==> config.mk <==
export PLATFORM = asap7
export DESIGN_NAME = mac_sequencer_flat
export DESIGN_NICKNAME = d
export VERILOG_FILES = /design/src/rtl/mac_sequencer_if.sv /design/src/rtl/mac_sequencer.sv /design/src/flat_wrapper.sv
export SDC_FILE = /design/constraint.sdc
export NUM_CORES = 1
export LEC_CHECK = 0
export BUFFER_PORTS_ARGS = -buffer_cell BUFx2_ASAP7_75t_R
export CORE_MARGIN = 1
export CORE_UTILIZATION = 46
export CORNER = BC
export DETAILED_ROUTE_END_ITERATION = 6
export PLACE_DENSITY_LB_ADDON = 0.25
export SYNTH_ARGS = -nofsm -noshare
export SYNTH_HDL_FRONTEND = slang
export SYNTH_SLANG_ARGS = --single-unit
==> constraint.sdc <==
# times in ps, capacitances in fF
create_clock -name clk -period 540 [get_ports clk]
set_input_delay 54 -clock clk [delete_from_list [all_inputs] [get_ports clk]]
set_output_delay 54 -clock clk [all_outputs]
set_load 5 [all_outputs]
==> src/rtl/mac_sequencer_if.sv <==
// Operand, multiplier and batch-result signals of the MAC sequencer.
// slave is the sequencer side; master is the surrounding environment.
interface mac_sequencer_if #(
    parameter int ACC_W = 10
);
    logic             in_valid;
    logic             in_ready;
    logic [3:0]       in_a;
    logic [3:0]       in_b;
    logic [3:0]       mult_a;
    logic [3:0]       mult_b;
    logic [7:0]       mult_product;
    logic             acc_valid;
    logic             acc_ready;
    logic [ACC_W-1:0] acc_sum;
    logic             overflow;

    modport slave (
        input  in_valid, in_a, in_b, mult_product, acc_ready,
        output in_ready, mult_a, mult_b, acc_valid, acc_sum, overflow
    );

    modport master (
        output in_valid, in_a, in_b, mult_product, acc_ready,
        input  in_ready, mult_a, mult_b, acc_valid, acc_sum, overflow
    );
endinterface

==> src/rtl/mac_sequencer.sv <==
// Feeds registered operand pairs to an external 4x4 multiplier and
// sums N_OPS products per batch, handing the total out on a handshake.
module mac_sequencer #(
    parameter int N_OPS = 4,
    parameter int ACC_W = 10
) (
    input logic            clk,
    input logic            rst_n,
    mac_sequencer_if.slave bus
);
    localparam int CNT_W = (N_OPS > 1) ? $clog2(N_OPS) : 1;
    localparam logic [CNT_W-1:0] LAST = CNT_W'(N_OPS - 1);

    typedef enum logic [1:0] {
        IDLE,
        EVAL,
        DONE
    } state_t;

    state_t           state;
    state_t           state_nxt;
    logic [CNT_W-1:0] count;
    logic [ACC_W-1:0] acc;
    logic             ovf;
    logic [3:0]       a_q;
    logic [3:0]       b_q;
    logic [ACC_W:0]   sum;
    logic             take;
    logic             drain;
    logic             ready;
    logic             valid;
    logic             last;

    // One spare bit on top of the accumulator catches the carry-out.
    assign sum  = {1'b0, acc} + {{(ACC_W-7){1'b0}}, bus.mult_product};
    assign last = (count == LAST);

    always_ff @(posedge clk or negedge rst_n) begin
        if (!rst_n) begin
            state <= IDLE;
        end else begin
            state <= state_nxt;
        end
    end

    always_comb begin
        state_nxt = state;
        take      = 1'b0;
        drain     = 1'b0;
        ready     = 1'b0;
        valid     = 1'b0;
        unique case (state)
            IDLE: begin
                ready = rst_n;
                if (bus.in_valid) begin
                    take      = 1'b1;
                    state_nxt = EVAL;
                end
            end
            EVAL: begin
                state_nxt = last ? DONE : IDLE;
            end
            DONE: begin
                valid = 1'b1;
                if (bus.acc_ready) begin
                    drain     = 1'b1;
                    state_nxt = IDLE;
                end
            end
            default: begin
                state_nxt = IDLE;
            end
        endcase
    end

    always_ff @(posedge clk or negedge rst_n) begin
        if (!rst_n) begin
            a_q   <= '0;
            b_q   <= '0;
            acc   <= '0;
            ovf   <= 1'b0;
            count <= '0;
        end else begin
            if (take) begin
                a_q <= bus.in_a;
                b_q <= bus.in_b;
            end
            if (state == EVAL) begin
                acc <= sum[ACC_W-1:0];
                if (sum[ACC_W]) begin
                    ovf <= 1'b1;
                end
                count <= last ? '0 : count + CNT_W'(1);
            end
            if (drain) begin
                acc <= '0;
                ovf <= 1'b0;
            end
        end
    end

    assign bus.in_ready  = ready;
    assign bus.acc_valid = valid;
    assign bus.mult_a    = a_q;
    assign bus.mult_b    = b_q;
    assign bus.acc_sum   = acc;
    assign bus.overflow  = ovf;
endmodule

==> src/flat_wrapper.sv <==
// flat-port wrapper written by rule: the top's interface ports become plain ports
module mac_sequencer_flat 
#(
    parameter int N_OPS = 4,
    parameter int ACC_W = 10
)
  (clk, rst_n, bus_in_valid, bus_in_a, bus_in_b, bus_mult_product, bus_acc_ready, bus_in_ready, bus_mult_a, bus_mult_b, bus_acc_valid, bus_acc_sum, bus_overflow);
  mac_sequencer_if #(.ACC_W(ACC_W)) bus_i ();
  input logic clk;
  input logic rst_n;
  input wire logic [$bits(bus_i.in_valid)-1:0] bus_in_valid;
  input wire logic [$bits(bus_i.in_a)-1:0] bus_in_a;
  input wire logic [$bits(bus_i.in_b)-1:0] bus_in_b;
  input wire logic [$bits(bus_i.mult_product)-1:0] bus_mult_product;
  input wire logic [$bits(bus_i.acc_ready)-1:0] bus_acc_ready;
  output wire logic [$bits(bus_i.in_ready)-1:0] bus_in_ready;
  output wire logic [$bits(bus_i.mult_a)-1:0] bus_mult_a;
  output wire logic [$bits(bus_i.mult_b)-1:0] bus_mult_b;
  output wire logic [$bits(bus_i.acc_valid)-1:0] bus_acc_valid;
  output wire logic [$bits(bus_i.acc_sum)-1:0] bus_acc_sum;
  output wire logic [$bits(bus_i.overflow)-1:0] bus_overflow;
  assign bus_i.in_valid = bus_in_valid;
  assign bus_i.in_a = bus_in_a;
  assign bus_i.in_b = bus_in_b;
  assign bus_i.mult_product = bus_mult_product;
  assign bus_i.acc_ready = bus_acc_ready;
  assign bus_in_ready = bus_i.in_ready;
  assign bus_mult_a = bus_i.mult_a;
  assign bus_mult_b = bus_i.mult_b;
  assign bus_acc_valid = bus_i.acc_valid;
  assign bus_acc_sum = bus_i.acc_sum;
  assign bus_overflow = bus_i.overflow;
  mac_sequencer #(.N_OPS(N_OPS), .ACC_W(ACC_W)) u_core (.clk(clk), .rst_n(rst_n), .bus(bus_i));
endmodule
## Word level (Yosys, flattened, before mapping)

Index checks and enable logic that the tools add are counted.

- Logic and storage cells: 34
- Output and inout port bits: 21
- Bits of input ports: 20
- Register bits after elaboration: 23

- Add/sub/neg operators: 2
- Muxes and demuxes: 16
- Eq/ne operators: 5
- Reduce and logical (&&, ||, !) cells: 5

Operator list:

| cell | number |
|---|---|
| 10-bit two-way mux | 2 |
| 10-bit by 8-bit adder with 11-bit output | 1 |
| 1-bit two-way mux | 9 |
| 2-bit two-way mux | 4 |
| 2-bit case mux with 3 select lines | 1 |
| 2-bit equality test, second input constant | 2 |
| 2-bit != test, second input constant | 2 |
| 2-bit AND reduction | 2 |
| 2-bit nonzero test | 2 |
| 2-bit by 1-bit adder with 2-bit output, second input constant | 1 |
| 2-bit by 1-bit equality test with 1-bit output, second input constant | 1 |
| 2-bit logical NOT | 1 |

## Longest topological paths before layout

Gate-level depths: netlist of the first run.

- Depth in word-level cells: 4
- Mapped depth: 9

## Worst setup path before layout of the first run

OpenSTA, ideal clock, no wires.

- Path type: register to register
- From: register u_core.acc[0], in the netlist u_core.bus.acc_sum[0]
- To: register u_core.acc[6], in the netlist u_core.bus.acc_sum[6]
- Path slack: 305.1 ps
- Clock period less this slack: 234.9 ps
- Arrival: 219.3 ps
- Cell stages (with the launch flop): 10
- Setup time: 15.5 ps
- Path buffers: 0
- Required time: 524.5 ps
- Path through: DFFASRHQNx1 > INVx1 > AND2x2 > FAx1 > MAJx2 > MAJx2 > OA21x2 > XNOR2x2 > OA21x2 > OAI21x1

- Word-level cells in the longest chain between the ends: 3

Ends and longest elaborated chain:

| what | line | text |
|---|---|---|
| start, declared | mac_sequencer.sv:23 | `logic [ACC_W-1:0] acc;` |
| start signal, assigned | mac_sequencer.sv:89 | `acc <= sum[ACC_W-1:0];` |
| 10-bit by 8-bit adder with 11-bit output | mac_sequencer.sv:35 | `assign sum = {1'b0, acc} + {{(ACC_W-7){1'b0}}, bus.mult_product};` |
| 10-bit two-way mux | mac_sequencer.sv:88 | `if (state == EVAL) begin` |
| 10-bit two-way mux | mac_sequencer.sv:95 | `if (drain) begin` |

No other way between the ends. The select of a mux whose other input is x is not followed.
A chain may end at the register's enable or synchronous reset.

## Worst setup path in the final report of the first run

Ends and elaborated chain as after synthesis.

==> results of run 1 <==
-- stage by stage --
| stage | hold slack [ps] | area [um^2] |
|---|---|---|
| after global placement | 43.7 | 26.1 |
| after CTS | 23.7 | 26.5 |
| after detailed placement | 43.5 | 26.1 |
| after global routing | 22.9 | 26.5 |
| after floorplan | 37.1 | 22.0 |
| final | 22.9 | 26.5 |
-- power groups by stage --
stage | Sequential [W] | Clock, W | Combinational [W]
2_1_floorplan | 0.000135 | 0 | 0.000217
3_3_place_gp | 0.000138 | 0 | 0.000260
3_5_place_dp | 0.000138 | 0 | 0.000261
4_1_cts | 0.000136 | 0.0000410 | 0.000262
5_1_grt | 0.000139 | 0.0000420 | 0.000271
6_report | 0.000136 | 0.0000400 | 0.000260
-- worst min path at each step --
stage,from,to,slack (ps),cells after the start
5_1_grt,rst_n,u_core.bus.acc_sum[1],23,1
4_1_cts,rst_n,u_core.bus.acc_sum[3],24,1
3_5_place_dp,u_core.bus.acc_sum[1],u_core.bus.acc_sum[1],43,1
3_3_place_gp,u_core.bus.acc_sum[1],u_core.bus.acc_sum[1],44,1
2_1_floorplan,rst_n,u_core.bus.acc_sum[0],37,0
6_report,rst_n,u_core.bus.acc_sum[3],23,1
-- cell families after synthesis --
kind of cell | share of synthesized area, %
adder cells (fa/ha/maj) | 4.09
AO/OA/AOI/OAI | 20.0
other | 0.208
AND/OR/NAND/NOR | 16.4
XOR/XNOR | 9.43
buffers and inverters | 8.39
flip-flops | 41.5
-- final cells by class --
type	count	area share [%]
Multi-Input combinational cell	93	39.6
Sequential cell	23	32.9
Timing Repair Buffer	40	11.0
Inverter	34	5.82
Tap cell	48	5.27
Tie cell	23	3.79
Clock buffer	4	1.70
-- layer usage --
metal  vias up  wire, um  global-route usage (%)
M5           2        24                    3.14
M2         801       132                    12.6
M7           -         0                       0
M4          30        38                    2.20
M6           0         0                       0
M1         594         -                       -
M3          79       167                    11.9
-- state kept, by name, indices dropped and copies added, names as in the netlist --
register / cells
u_core.bus.acc_sum: 10
u_core.bus.mult_a: 4
u_core.bus.mult_b: 4
u_core.bus.overflow: 1
u_core.count: 2
u_core.state: 2
-- placed cells by master (no fill, tap or decap) --
cell type,instances
OA211x2,4
AO21x1,12
BUFx2,43
XNOR2x2,7
AND3x1,9
AO32x1,3
OAI22x1,1
DFFASRHQNx1,23
INVx1,31
AO21x2,3
NAND2x1,7
TIEHIx1,23
MAJx2,5
INVx2,2
XOR2x2,1
NOR2x1,9
OA21x2,6
NOR3x1,1
AND2x2,4
AO22x2,1
OR2x2,2
INVx3,1
OR4x1,1
NAND3x1,2
FAx1,1
AND2x4,1
BUFx12,1
AOI21x1,1
OAI21x1,5
OA222x2,1
XNOR2x1,4
AO22x1,2
==> results.cfg, run 1 <==
[placed_design]
pre_cts_ws_ps = 306
gp_congestion = 0.492
dpl.hpwl_um = 292
placed_cells = 261
io_buffers = 40

[logic_synthesis]
yosys_warnings = 1
synth_largest_area_cell = DFFASRHQNx1
synthTopCellsByCount = INVx1 (31), DFFASRHQNx1 (23), AO21x1 (12)
synth.area.top_cells = DFFASRHQNx1 (41%), INVx1 (6.4%), XNOR2x2 (5.3%), AO21x1 (5.0%), AND3x1 (3.7%)
syn-cell-area_um2 = 21.0
seq_area_frac_synth_pct = 41.5
synth-seq-cells = 23
ys_async_sr_fraction_pct = 100
synth_area_per_cell_um2 = 0.137
syn_inst = 154
ys.flop_type = DFFASRHQNx1
synth_cell_types = 31
synth.most_common_cell = INVx1
synth_top_area_share_pct = 41.5

[worst_setup_path]
r2r_end = u_core.bus.acc_sum[6]
cp-start-kind = flip-flop
crit_cells = 9
path_class = reg2reg
slowest_delay_ps = 50
critPathCaptureType = flip-flop
critical_path_buf_inv_count = 1
path_cells = INVx1 -> AND2x2 -> FAx1 -> MAJx2 -> MAJx2 -> OA21x2 -> XNOR2x2 -> OA21x2 -> OAI21x1
critPathSlowestCell = DFFASRHQNx1
r2r_start = u_core.bus.acc_sum[0]
arrival_ps = 252
required_ps = 565
path_max_fanout = 3
startpoint = u_core.bus.acc_sum[0]
crit_family = adder cells
critPathCapture = u_core.bus.acc_sum[6]
ff2ff_path_depth = 9
rrSetupSlack_ps = 313

[power]
leakage_nw = 13.0
power_frac_seq_pct = 31.2
p_per_area_mw_per_mm2 = 16400
vdd_ir_drop_max_uv = 2820
p_sw_w = 0.000189
clkPwrFrac_pct = 9.2
switching_share_pct = 43.4
power_w = 0.000436
p_comb_share_pct = 59.7
p_int_w = 0.000247

[timing]
hold_viol_final = 0
skew_ps = 2.72
rsz0062_at_grt = false
slew_viol_final = 0
fin_crit_ps = 227
fin_crit_sh_pct = 42.1
relSlewSlack_pct = 67.6
tns_ps = 0
max_freq_mhz = 4400
tightest_slew_ps = 104
setup_viol = 0
setup_ws_ps = 313

[cts]
cts_made_buffers = 3
clk_pin_slew_ps = 29
cts_hold_buf = 0
clk_latency_ps = 35
htreeDepth = 1
postCtsSetupBuffers = 0
cts_buffer_depth = 2
post_cts_resized = 0
tritoncts = built
root_buffer = BUFx2
cts_sinks = 23

[final_layout]
antenna_cells = 0
finish.utilization_pct = 61.2
fillers = 238
final_cells = 265
drive_above_1_share_pct = 37.8
synthToLayoutAreaGrowth_pct = 26.2
final_nets = 239
multi_input_area_um2 = 10.5
ff_latch_area_um2 = 8.72

[die]
io_pins = 41
core_area_um2 = 43.4
die_x_um = 8.76
row_count = 24
initial_core_util_pct = 48.5
dieArea_um2 = 76.7
dieHeight_um = 8.76

[global_route]
first_global_vias = 1413
track_usage_pct = 6.09
grt_max_degree = 25
overflow = 0
grt_pass1_wl_um = 601

[min_path]
hold_class = in2async

[route]
wl_per_cell_um = 1.37
drcViolationCount = 0
dr.pass1.iters = 3
vias = 1506
wirelength_um = 362
detail-route-antenna-nets = 0
viasPerCell = 5.68
drt_iter0_drc = 13

[job]
cap_violations = 0

[run_status]
status = completed
(Power assumes the default switching activity.)
==> run 2: changes to the inputs <==
==> constraint.sdc (replaced) <==
# times in ps, capacitances in fF
create_clock -name clk -period 190 [get_ports clk]
set_input_delay 19 -clock clk [delete_from_list [all_inputs] [get_ports clk]]
set_output_delay 19 -clock clk [all_outputs]
set_load 5 [all_outputs]
==> results.cfg, run 2 (same netlist as run 1, synthesis figures left out) <==
[global_route]
first_global_vias = 1556
track_usage_pct = 6.88
grt_max_degree = 24
overflow = 0
grt_pass1_wl_um = 678

[cts]
cts_made_buffers = 3
root_buffer = BUFx2
clk_pin_slew_ps = 29
cts_buffer_depth = 2
htreeDepth = 1
tritoncts = built
cts_sinks = 23
clk_latency_ps = 36
post_cts_resized = 0

[job]
cap_violations = 0

[timing]
hold_viol_final = 0
setup_ws_ps = -29.5
skew_ps = 2.78
relSlewSlack_pct = 77.1
holdWs_ps = 4.15
tightest_slew_ps = 73.2
fin_crit_sh_pct = 116
setup_viol = 7
fin_crit_ps = 220
rsz0062_at_grt = true
slew_viol_final = 0
max_freq_mhz = 4550
tns_ps = -154

[min_path]
hp-start = bus_in_b[1]
hold_class = in2reg
hold_path_end = u_core.bus.mult_b[1]
holdPathStages = 3

[final_layout]
final_nets = 265
drive_above_1_share_pct = 45.7
finish.utilization_pct = 66.3
final_common_cell = BUFx2
most-common-layout-cells = BUFx2 (53), INVx1 (28), DFFASRHQNx1 (23), TIEHIx1 (23), BUFx3 (16)
largest_register_ffs = 10
final_area_um2 = 28.8
antenna_cells = 0
synthToLayoutAreaGrowth_pct = 36.8

[route]
viasPerCell = 5.65
wl_per_cell_um = 1.37
drt_iter0_drc = 13
drcViolationCount = 0
vias = 1644
detail-route-antenna-nets = 0
dr.pass1.iters = 2
wirelength_um = 399

[die]
row_count = 24
core_area_um2 = 43.4
io_pins = 41
die_x_um = 8.76
dieArea_um2 = 76.7
dieHeight_um = 8.76
initial_core_util_pct = 48.5

[worst_setup_path]
r2r_start = u_core.bus.acc_sum[0]
critPathSlowestCell = DFFASRHQNx1
ff2ff_path_depth = 9
crit_family = compound AO/OA/AOI/OAI gates
slowest_delay_ps = 53
path_cells = INVx2 -> AND2x4 -> FAx1 -> MAJx2 -> MAJx2 -> OA21x2 -> AO21x2 -> OA211x2 -> AO21x1
critical_path_buf_inv_count = 1
r2r_end = u_core.bus.acc_sum[9]
path_max_fanout = 4
arrival_ps = 256
required_ps = 227
cp-start-kind = flip-flop
crit_top_cell = MAJx2
rrSetupSlack_ps = -30
path_class = reg2reg
critPathCaptureType = flip-flop

[power]
p_sw_w = 0.000561
p_int_w = 0.000772
vdd_ir_drop_max_uv = 6610
power_w = 0.00133
switching_share_pct = 42.1
leakage_nw = 14.8
power_frac_seq_pct = 28.1
clkPwrFrac_pct = 8.5
p_comb_share_pct = 63.4
p_per_area_mw_per_mm2 = 46300

[placed_design]
gp_congestion = 0.495
dpl.hpwl_um = 309
place_area_um2 = 27.4
io_buffers = 40

[run_status]
violations = setup timing
status = finished with violations
[run 2: changes by cell type in the layout (fill, tap and decap cells not counted)]
cell    change
AND2x2      -1
AND2x4      +1
BUFx2      +10
BUFx3      +16
INVx1       -3
INVx2       +3
[run 2: worst max path at each step]
| stage | cells past startpoint | to | startpoint | slack, ps |
|---|---|---|---|---|
| 6_report | 9 | u_core.bus.acc_sum[9] | u_core.bus.acc_sum[0] | -30 |
| 5_1_grt | 9 | u_core.bus.acc_sum[6] | u_core.bus.acc_sum[0] | -36 |
| 4_1_cts | 9 | u_core.bus.acc_sum[9] | u_core.bus.acc_sum[0] | -29 |
| 3_5_place_dp | 9 | u_core.bus.acc_sum[9] | u_core.bus.acc_sum[0] | -28 |
| 3_3_place_gp | 9 | u_core.bus.acc_sum[9] | u_core.bus.acc_sum[0] | -25 |
| 2_1_floorplan | 9 | u_core.bus.acc_sum[6] | u_core.bus.acc_sum[0] | -36 |
[run 2: cell type report]
| cell class | count | area, um^2 |
|---|---|---|
| Fill cell | 249 | 14.6 |
| Timing Repair Buffer | 66 | 5.04 |
| Inverter | 34 | 1.59 |
| Tie cell | 23 | 1.01 |
| Clock buffer | 4 | 0.452 |
| Tap cell | 48 | 1.40 |
| Multi-Input combinational cell | 93 | 10.6 |
| Sequential cell | 23 | 8.72 |
[run 2: through the flow]
| step | cells | worst slack [ps] |
|---|---|---|
| after CTS | 291 | -28.9 |
| after global placement | 275 | -24.8 |
| final | 291 | -29.5 |
| after floorplan | 176 | -35.6 |
| after detailed placement | 275 | -27.7 |
| after global routing | 291 | -35.8 |
[run 2: routing by layer]
layer  share of wire (%)  global-route usage, %  vias up  wire, um
M6                     0                      0        0         0
M7                     0                      0        -         0
M1                     -                      -      644         -
M4                   8.3                   1.98       30        33
M3                    47                   13.6       99       189
M5                   7.3                   3.70        0        29
M2                    37                   14.5      871       147
[run 2: tightest hold or removal path: stages]
cell and delay, ps:
BUFx2 10, BUFx2 12, AO21x1 14
[run 2: repair_timing]
action | CTS | global route
endpoints found under the hold margin | 26 | 0
endpoints found under the setup margin | 6 | 7
pin swaps | 5 | 0
setup buffers | 2 | 0
hold buffers | 10 | 0
[run 2: power by group through the flow]
stage	Sequential, W	Combinational (W)	Clock (W)
2_1_floorplan	0.000384	0.000619	0
3_3_place_gp	0.000379	0.000828	0
3_5_place_dp	0.000381	0.000831	0
4_1_cts	0.000375	0.000848	0.000117
5_1_grt	0.000381	0.000879	0.000122
6_report	0.000374	0.000844	0.000114
==> run 3: changes to the inputs <==
==> constraint.sdc (replaced) <==
# times in ps, capacitances in fF
create_clock -name clk -period 190 [get_ports clk]
set_input_delay 19 -clock clk [delete_from_list [all_inputs] [get_ports clk]]
set_output_delay 19 -clock clk [all_outputs]
set_load 1 [all_outputs]
==> results.cfg, run 3 (same netlist as run 1, synthesis figures left out) <==
[run_status]
status = finished with violations
violations = setup timing

[route]
detail-route-antenna-nets = 0
wl_per_cell_um = 1.39
wirelength_um = 413
viasPerCell = 5.54
drcViolationCount = 0
dr.pass1.iters = 4
drt_iter0_drc = 37
vias = 1646

[timing]
relSlewSlack_pct = 77.3
skew_ps = 3.63
rsz0062_at_grt = true
hold_viol_final = 0
holdWs_ps = 4.55
setup_ws_ps = -30.5
fin_crit_sh_pct = 116
max_freq_mhz = 4540
tightest_slew_ps = 72.8
setup_viol = 7
slew_viol_final = 0
fin_crit_ps = 220
tns_ps = -150

[min_path]
hp-start = bus_in_a[3]
hold_class = in2reg

[power]
p_sw_w = 0.000457
leakage_nw = 15.0
p_per_area_mw_per_mm2 = 42900
clkPwrFrac_pct = 9.1
switching_share_pct = 36.6
power_frac_seq_pct = 29.8
vdd_ir_drop_max_uv = 8020
p_int_w = 0.000794
p_comb_share_pct = 61.1

[worst_setup_path]
path_max_fanout = 4
critPathSlowestCell = DFFASRHQNx1
path_class = reg2reg
critPathCaptureType = flip-flop
required_ps = 227
crit_family = compound AO/OA/AOI/OAI gates
slowest_delay_ps = 48
r2r_start = u_core.bus.acc_sum[0]
path_cells = INVx1 -> AND2x2 -> FAx1 -> MAJx2 -> MAJx2 -> OA21x2 -> AO21x2 -> OA211x2 -> AO21x1
critical_path_buf_inv_count = 1
crit_top_cell = MAJx2
startpoint = u_core.bus.acc_sum[0]
cp-start-kind = flip-flop
arrival_ps = 257

[cts]
cts_made_buffers = 3
tritoncts = built
htreeDepth = 1
cts_sinks = 23
root_buffer = BUFx2
clk_latency_ps = 37
cts_buffer_depth = 2
post_cts_resized = 0
clk_pin_slew_ps = 30

[die]
initial_core_util_pct = 48.5
row_count = 24
core_area_um2 = 43.4
die_x_um = 8.76
dieHeight_um = 8.76
io_pins = 41
dieArea_um2 = 76.7

[global_route]
grt_pass1_wl_um = 706
track_usage_pct = 7.16
first_global_vias = 1602
grt_max_degree = 24
overflow = 0

[final_layout]
most-common-layout-cells = BUFx2 (53), INVx1 (30), DFFASRHQNx1 (23), TIEHIx1 (23), BUFx3 (22)
drive_above_1_share_pct = 46.2
final_nets = 271
final_cells = 297
fillers = 256
synthToLayoutAreaGrowth_pct = 38.9
final_common_cell = BUFx2
antenna_cells = 0
finish.utilization_pct = 67.3
largest_register_ffs = 10

[job]
cap_violations = 0

[placed_design]
gp_congestion = 0.497
placed_cells = 277
io_buffers = 40
dpl.hpwl_um = 315
run 3: changes by cell type in the layout (fill, tap and decap cells not counted):
| cell | before | now |
|---|---|---|
| INVx1 | 28 | 30 |
| AND2x4 | 2 | 1 |
| INVx2 | 5 | 3 |
| AND2x2 | 3 | 4 |
| BUFx3 | 16 | 22 |
run 3: final timing paths:
kind	cells after the start	slack, ps	endpoint
worst max-delay path	9	-30	u_core.bus.acc_sum[9]
worst min-delay path	3	5	u_core.bus.mult_a[3]
worst max register to register	9	-30	u_core.bus.acc_sum[9]
worst min register to register	1	47	u_core.bus.acc_sum[9]
max in group asynchronous	3	165	u_core.bus.mult_a[2]
min in group asynchronous	3	7	u_core.bus.acc_sum[7]
run 3: layout make-up:
cell class / instances / area, um^2 / area share, %
multi-input combinational: 93 / 10.5 / 35.9
tie: 23 / 1.01 / 3.44
clock buffer: 4 / 0.452 / 1.55
inverter: 34 / 1.56 / 5.34
tap: 48 / 1.40 / 4.79
timing repair buffer: 72 / 5.57 / 19.1
sequential: 23 / 8.72 / 29.9
run 3: through the flow:
stage          power (W)  setup WS (ps)  instance area (um^2)
2_1_floorplan   0.000886          -29.1                  22.0
3_3_place_gp     0.00110          -26.7                  27.5
3_5_place_dp     0.00110          -29.4                  27.5
4_1_cts          0.00126          -27.2                  29.3
5_1_grt          0.00130          -33.6                  29.2
6_report         0.00125          -30.5                  29.2
run 3: per-layer routing:
layer | vias to the layer above | part of all wire [%] | GRT usage (%) | wire length [um]
M1 | 659 | - | - | -
M2 | 870 | 35 | 14.9 | 143
M3 | 86 | 51 | 14.5 | 211
M4 | 31 | 8.5 | 2.31 | 35
M5 | 0 | 5.6 | 3.31 | 23
M6 | 0 | 0 | 0 | 0
M7 | - | 0 | 0 | 0
run 3: repair_timing:
action	4_1_cts	5_1_grt
pin swaps	7	8
hold endpoints to repair	32	0
hold buffers	10	0
setup buffers	7	1
setup endpoints to repair	7	8
run 3: worst register-to-register path, stage by stage (launching register included):
cell and delay (ps):
DFFASRHQNx1 48, INVx1 11, AND2x2 18, FAx1 18, MAJx2 25, MAJx2 20
OA21x2 18, AO21x2 23, OA211x2 24, AO21x1 16
run 3: power groups by stage:
| stage | logic [W] | registers, W | clock network [W] |
|---|---|---|---|
| 2_1_floorplan | 0.000504 | 0.000382 | 0 |
| 4_1_cts | 0.000771 | 0.000373 | 0.000117 |
| 5_1_grt | 0.000801 | 0.000379 | 0.000122 |
| 3_5_place_dp | 0.000723 | 0.000380 | 0 |
| 6_report | 0.000764 | 0.000373 | 0.000114 |
| 3_3_place_gp | 0.000719 | 0.000379 | 0 |
